--- config.mk ---
export PLATFORM = asap7
export DESIGN_NAME = rotor_sequencer
export DESIGN_NICKNAME = d
export VERILOG_FILES = /design/src/rtl/rotor_sequencer.sv
export SDC_FILE = /design/constraint.sdc
export NUM_CORES = 1
export LEC_CHECK = 0
export BUFFER_PORTS_ARGS = -buffer_cell BUFx4_ASAP7_75t_R
export CAP_MARGIN = 20
export CELL_PAD_IN_SITES_DETAIL_PLACEMENT = 1
export CELL_PAD_IN_SITES_GLOBAL_PLACEMENT = 2
export CORE_ASPECT_RATIO = 1.1
export CORE_UTILIZATION = 31
export CORNER = BC
export CTS_BUF_LIST = BUFx8_ASAP7_75t_R
export CTS_CLUSTER_SIZE = 40
export DETAILED_ROUTE_END_ITERATION = 10
export PLACE_DENSITY = 0.9
export SYNTH_ARGS = -nofsm -noshare
export SYNTH_HDL_FRONTEND = slang
export SYNTH_SLANG_ARGS = --single-unit
export TNS_END_PERCENT = 50
--- constraint.sdc ---
# times in ps, capacitances in fF
create_clock -name clk -period 305 [get_ports clk]
set_clock_uncertainty 5 [all_clocks]
set_input_delay 15.25 -clock clk [delete_from_list [all_inputs] [get_ports clk]]
set_output_delay 15.25 -clock clk [all_outputs]
set_load 1 [all_outputs]
--- src/rtl/rotor_sequencer.sv ---
// rtl/rotor_sequencer.sv - Enigma forward-path sequencer sharing one rotor LUT port across all rotor slots
module rotor_sequencer #(
    parameter int ALPHABET_LEN = 26,
    parameter int PORTLEN      = 5,
    parameter int NUM_ROTORS   = 3,
    parameter int NOTCH0       = 16,
    parameter int NOTCH1       = 4,
    localparam int SELW        = (NUM_ROTORS > 1) ? $clog2(NUM_ROTORS) : 1
) (
    input  logic                          clk,
    input  logic                          rst_n,
    input  logic                          in_valid,
    output logic                          in_ready,
    input  logic [PORTLEN-1:0]            in_letter,
    input  logic                          pos_load,
    input  logic [NUM_ROTORS*PORTLEN-1:0] pos_init,
    output logic [NUM_ROTORS*PORTLEN-1:0] pos_out,
    output logic [SELW-1:0]               rot_sel,
    output logic [PORTLEN-1:0]            rot_letter,
    output logic                          rot_cs_n,
    input  logic [PORTLEN-1:0]            rot_data,
    input  logic                          rot_error,
    output logic                          out_valid,
    input  logic                          out_ready,
    output logic [PORTLEN-1:0]            out_letter,
    output logic                          out_error
);

    typedef enum logic [1:0] {IDLE, STEP, ROT, DONE} state_t;

    localparam logic [PORTLEN:0]   ALEN   = (PORTLEN+1)'(ALPHABET_LEN);
    localparam logic [PORTLEN-1:0] LAST   = PORTLEN'(ALPHABET_LEN - 1);
    localparam logic [PORTLEN-1:0] N0     = PORTLEN'(NOTCH0);
    localparam logic [PORTLEN-1:0] N1     = PORTLEN'(NOTCH1);
    localparam logic [SELW-1:0]    K_LAST = SELW'(NUM_ROTORS - 1);

    state_t             state;
    logic [PORTLEN-1:0] pos [NUM_ROTORS];
    logic [PORTLEN-1:0] cur;
    logic [SELW-1:0]    k;
    logic               err;

    logic [PORTLEN-1:0]    pos_k;
    logic [PORTLEN:0]      addr_sum;
    logic [PORTLEN:0]      addr_full;
    logic [PORTLEN:0]      data_ext;
    logic [PORTLEN:0]      back_full;
    logic [PORTLEN-1:0]    addr;
    logic [PORTLEN-1:0]    back;
    logic                  data_bad;
    logic [NUM_ROTORS-1:0] step;

    // One position step, wrapping the last letter back to the first.
    function automatic logic [PORTLEN-1:0] inc_mod(input logic [PORTLEN-1:0] p);
        return (p == LAST) ? '0 : p + 1'b1;
    endfunction

    // Shared rotor datapath: offset address into the LUT, un-offset its answer, and stepping decisions.
    always_comb begin
        pos_k     = pos[k];
        addr_sum  = {1'b0, cur} + {1'b0, pos_k};
        addr_full = (addr_sum >= ALEN) ? addr_sum - ALEN : addr_sum;
        addr      = addr_full[PORTLEN-1:0];
        data_ext  = {1'b0, rot_data};
        back_full = (rot_data < pos_k) ? data_ext + ALEN - {1'b0, pos_k}
                                       : data_ext - {1'b0, pos_k};
        back      = back_full[PORTLEN-1:0];
        data_bad  = rot_error || (data_ext >= ALEN);
        step      = '0;
        step[0]   = 1'b1;
        for (int i = 1; i < NUM_ROTORS; i++) begin
            if (i == 1) begin
                // Middle rotor also steps on its own notch: the double-step.
                step[i] = (pos[i-1] == N0) || (pos[i] == N1);
            end else if (i == 2) begin
                step[i] = (pos[i-1] == N1);
            end
        end
    end

    // Sequencer FSM: accept, step, walk the rotors one per cycle, hand off the result.
    always_ff @(posedge clk) begin
        if (!rst_n) begin
            state <= IDLE;
            cur   <= '0;
            k     <= '0;
            err   <= 1'b0;
            for (int i = 0; i < NUM_ROTORS; i++) begin
                pos[i] <= '0;
            end
        end else begin
            case (state)
                IDLE: begin
                    if (pos_load) begin
                        for (int i = 0; i < NUM_ROTORS; i++) begin
                            pos[i] <= ({1'b0, pos_init[i*PORTLEN +: PORTLEN]} >= ALEN)
                                      ? '0 : pos_init[i*PORTLEN +: PORTLEN];
                        end
                    end else if (in_valid) begin
                        if ({1'b0, in_letter} >= ALEN) begin
                            // Illegal letter skips the rotors and leaves positions untouched.
                            err   <= 1'b1;
                            state <= DONE;
                        end else begin
                            cur   <= in_letter;
                            state <= STEP;
                        end
                    end
                end
                STEP: begin
                    for (int i = 0; i < NUM_ROTORS; i++) begin
                        if (step[i]) begin
                            pos[i] <= inc_mod(pos[i]);
                        end
                    end
                    k     <= '0;
                    state <= ROT;
                end
                ROT: begin
                    cur <= back;
                    if (data_bad) begin
                        err <= 1'b1;
                    end
                    if (k == K_LAST) begin
                        state <= DONE;
                    end else begin
                        k <= k + 1'b1;
                    end
                end
                DONE: begin
                    if (out_ready) begin
                        err   <= 1'b0;
                        state <= IDLE;
                    end
                end
                default: state <= IDLE;
            endcase
        end
    end

    assign in_ready   = rst_n && (state == IDLE) && !pos_load;
    assign rot_cs_n   = (state != ROT);
    assign rot_sel    = (state == ROT) ? k : '0;
    assign rot_letter = (state == ROT) ? addr : '0;
    assign out_valid  = (state == DONE);
    assign out_letter = ((state == DONE) && !err) ? cur : '0;
    assign out_error  = (state == DONE) && err;

    genvar g;
    generate
        for (g = 0; g < NUM_ROTORS; g++) begin : g_pos
            assign pos_out[g*PORTLEN +: PORTLEN] = pos[g];
        end
    endgenerate

endmodule

* Word-level counts from Yosys, hierarchy flattened *
Memory sizes are Yosys's and may differ from the RTL's. A register that Yosys moved wholly into a read port is not among the register bits.
Cells that the tools add are included.
W data, S select, Z words.

storage, ports and cells
  flip-flop bits (word level) = 10
  RAM bits = 15
  input port bits = 31
  output and inout port bits = 31
  logic and storage cells = 114
  memories kept = 1

memory list
  name  depth  bits a word  rd ports  clocked after memory_dff  write ports  line  text
  pos   3      5            4         1                         3            38    logic [PORTLEN-1:0] pos [NUM_ROTORS];

operators by class
  add/sub/neg operators = 9
  $lt $le $gt $ge = 7
  eq/ne operators = 18
  multiplexer cells = 53
  bitwise logic cells = 6
  reduce and logical (&&, ||, !) cells = 16

operators with widths
  operator               count
  $mux W5                19
  $ge A5 B5 Y1 const B   5
  $mux W1                21
  $eq A5 B5 Y1 const B   4
  $mux W2                9
  $ne A2 B2 Y1 const B   8
  $add A5 B1 Y5 const B  3
  $pmux W5 S2            1
  $sub A5 B5 Y5          2
  $pmux W2 S4            1
  $reduce_and A4 Y1      2
  $add A5 B5 Y6          1
  $eq A2 B2 Y1 const B   3
  $ge A6 B5 Y1 const B   1
  $or A1 B1 Y1           6
  $reduce_and A6 Y1      1
  $add A5 B5 Y5 const B  1
  $eq A5 B3 Y1 const B   1
  $lt A5 B5 Y1           1
  $sub A5 B5 Y5 const B  1
  $logic_and A1 B1 Y1    4
  $pmux W2 S2            1
  $reduce_bool A2 Y1     2
  $pmux W1 S3            1
  other kinds (8)        10

* Logic depth before layout (Yosys ltp) *
An unclocked memory read counts as a cell.

  depth after elaboration = 8
  gate-level depth with buffers = 13
  mapped depth without buffers = 12

* Worst setup path after synthesis *
OpenSTA, ideal clock, no wires.

  path kind = flip-flop to flip-flop
  start = reg (tool-made name)
  end = reg cur[4]
  library setup time = 15.0 ps
  arrival time = 283.0 ps
  data required time = 285.0 ps
  slack = 1.9 ps
  cell stages (with the launch flop) = 14
  period minus slack after synthesis = 303.1 ps
  cell sequence = DFFHQNx1 -> BUFx6f -> NAND2x1 -> OA211x2 -> AOI21x1 -> XNOR2x2 -> AND2x2 -> FAx1 -> FAx1 -> XNOR2x2 -> AND3x1 -> OR2x2 -> OA21x2 -> OA21x2

RTL lines
  element               line  text
  to (signal assigned)  105   cur <= in_letter;
  to (signal assigned)  120   cur <= back;
  to (decl)             39    logic [PORTLEN-1:0] cur;

==> impl_metrics.toml <==
[worst_setup_path]
critPathSlowestCell = "DFFHQNx2"
required_ps = 285
cp_top_family = "adder cells"
path_class = "reg -> out"
arrival_ps = 313
cp-end-kind = "primary output"
crit_fanout = 6
cp.depth = 12
slowest_delay_ps = 51
r2r_cells = 13
cp_cell_sequence = "INVx2 -> OR3x1 -> AO21x2 -> FAx1 -> INVx1 -> MAJx2 -> MAJx2 -> XNOR2x2 -> AO31x2 -> AND3x1 -> AO21x2 -> BUFx6f"
reg2reg_slack_ps = 8
cp-start-kind = "flop"
path_buf_inv = 3

[logic_synthesis]
synth_top_area_cell = "DFFHQNx1"
ys_types = 38
yosysTopAreaCellShare_pct = 21.86
syn_area_um2 = 36.01
synth_fa_ha_area_share_pct = 5.749
ys_warn_count = 2
synth.area.top_cells = "DFFHQNx1, AO21x1, XNOR2x2"
yosys.area_share.simple_pct = 25.10
synth_comb_area_leader = "compound AO/OA/AOI/OAI gates"
synth_area_per_cell_um2 = 0.1140
synth_xor_area_share_pct = 7.733
ys_ff_latch = 27
synth_cells = 316
seq_area_frac_synth_pct = 21.86
synth_compound_area_share_pct = 30.97
syn-num-nets = 352

[routing]
routed_wl_um = 880
wl_m4_um = 62
drtPass1Iterations = 3
drt_iter0_markers = 84
wl_m3_um = 458
ant_nets = 0
num_vias = 3051
routedWlPerCell_um = 1.845
m2_length_um = 330
viasPerCell = 6.396
drcViolationCount = 0

[power]
p_int_uw = 315.2
p_leak_nw = 32.92
p_comb_share_pct = 47.2
peakVddDrop_mv = 2.802
swShare_pct = 33.27
p_sw_uw = 157.2
seq_power_share_pct = 33.7
power_density_nw_per_um2 = 10130
pwr-share-clk_pct = 19.1
power_uw = 472.3

[timing]
setup_viol = 4
fin_crit_ps = 332.8
finalSetupTns_ps = -99.90
slew_headroom_pct = 79.07
worst_pin_slew_ps = 66.98
fmax_ghz = 3.005
setup_slack_ps = -27.76
period_share_pct = 109.1
rsz0062_at_grt = "yes"
final-hold-violation-count = 0
slew_viol_final = 0

[flow_run]
cap_violations = 0

[grt]
grt_pass1_vias = 3091
track_usage_pct = 6.480
grt_overflow_total = 0
grt_pass1_wl_um = 1414
grt_max_degree = 20

[layout]
final_util_pct = 41.28
synthToLayoutAreaGrowth_pct = 29.51
layout-drive-gt1-share_pct = 46.84
layout.nets = 432
diodes = 0

[place]
hpwl_um = 736.5
portBuffers = 61
gp_congestion = 0.5587
pre_cts_ws_ps = -3.524

[clock_network]
numCtsBuffers = 3
cts_sinks = 27
cts_root_buffer = "BUFx8"
cts_max_level = 1
clk_latency_ps = 36
clkSlewWorstSetupHoldPaths_ps = 17
clockBufferDepth = 2
tritoncts = "built"

[floorplan]
core.rowCount = 41
initial_core_util_pct = 31.88
fp.dieArea_um2 = 163.3
coreArea_um2 = 113.0
io-pin-count = 62
die_x_um = 12.28
fp.dieH_um = 13.30

[hold_path]
holdCritPathClass = "in -> reg"
min_from = "pos_init[10]"
hold_path_depth = 3

[status]
outcome = "finished, violations left"
violations = "setup timing"
Yosys cell counts, drive strengths merged:
library cell / count
INV: 45
AO21: 27
DFFHQN: 27
NAND2: 21
NOR2: 21
AND3: 18
OA21: 18
AND2: 16
OA211: 16
XNOR2: 15
AOI21: 14
BUF: 13
OR2: 10
AO32: 9
MAJ: 8
OR3: 8
OAI21: 6
FA: 5
AND4: 3
OR4: 3
AO221: 2
AO22: 2
AO33: 2
XOR2: 2
AO211: 1
AO31: 1
OA22: 1
OA31: 1
OR5: 1
metrics by stage:
| stage | hold slack (ps) | cells | cell area (µm²) |
|---|---|---|---|
| after floorplan | 16.13 | 316 | 36.01 |
| after global placement | 34.44 | 464 | 45.15 |
| after detailed placement | 34.29 | 464 | 45.15 |
| after CTS | 3.624 | 475 | 46.41 |
| after global routing | 2.827 | 477 | 46.64 |
| final | 3.159 | 477 | 46.64 |
power by group through the flow:
stage | Sequential, mW | Clock [mW] | Combinational, mW
floorplan | 0.164 | 0 | 0.159
global placement | 0.164 | 0 | 0.210
detailed placement | 0.164 | 0 | 0.212
CTS | 0.159 | 0.0914 | 0.220
global route | 0.160 | 0.0956 | 0.233
finish | 0.159 | 0.0902 | 0.223
layout by cell type, fill, tap and decap left out, types with 6 or more instances in the layout:
master and instances:
BUFx4 58, INVx1 42, DFFHQNx1 26, AO21x1 25, BUFx3 23, NAND2x1 21, NOR2x1 21, AND3x1 18
OA21x2 18, OA211x2 16, AND2x2 15, AOI21x1 14, XNOR2x2 12, OR2x2 9, AO32x1 9, OR3x1 8
MAJx2 8, OAI21x1 6
worst reg2reg max path: cells and delay by family (launching register included):
| family | cells | stage delay [ps] |
|---|---|---|
| compound gates | 4 | 68 |
| xor+xnor | 2 | 56 |
| fa+ha+maj | 2 | 41 |
| buf+inv | 2 | 34 |
| flops | 1 | 51 |
| simple gates | 3 | 39 |
state kept, by name, indices dropped and copies added (netlist names), named ones only:
name and cells:
pos 15, cur 5, k 2, state 2, err 1
cell families after synthesis:
family / Yosys count
buffers and inverters: 58
AO/OA/AOI/OAI: 100
XOR/XNOR: 17
flip-flops: 27
adder cells (fa/ha/maj): 13
AND/OR/NAND/NOR: 101
routing by layer:
layer | share of wire, % | global-route usage [%] | up-vias
M7 | 0 | 0 | -
M6 | 0 | 0 | 0
M5 | 3.3 | 1.650 | 0
M4 | 7.0 | 1.742 | 25
M3 | 52 | 14.03 | 136
M2 | 38 | 13.89 | 1662
M1 | - | - | 1228
layout make-up:
| cell class | instances | area, µm² |
|---|---|---|
| Clock buffer | 3 | 0.5249 |
| Clock inverter | 1 | 0.04374 |
| Fill cell | 764 | 66.34 |
| Inverter | 45 | 2.041 |
| Multi-Input combinational cell | 231 | 25.05 |
| Sequential cell | 27 | 7.888 |
| Tap cell | 82 | 2.391 |
| Timing Repair Buffer | 88 | 8.704 |
path summary, 6_finish.rpt:
kind,end
worst max-delay path,rot_letter[2]
worst min-delay path,pos[2][0]$_DFFE_PP_
worst max register to register,cur[4]$_SDFFE_PN0P_
worst min register to register,pos[1][2]$_DFFE_PP_
repair_timing:
action | in CTS | in global routing
hold buffers | 3 | 0
gates resized for setup | 6 | 1
hold endpoints to repair | 4 | 0
endpoints found under the setup margin | 4 | 5
pin swaps | 10 | 4
setup buffers | 4 | 2
No activity file was read; power rests on OpenSTA's default activity.
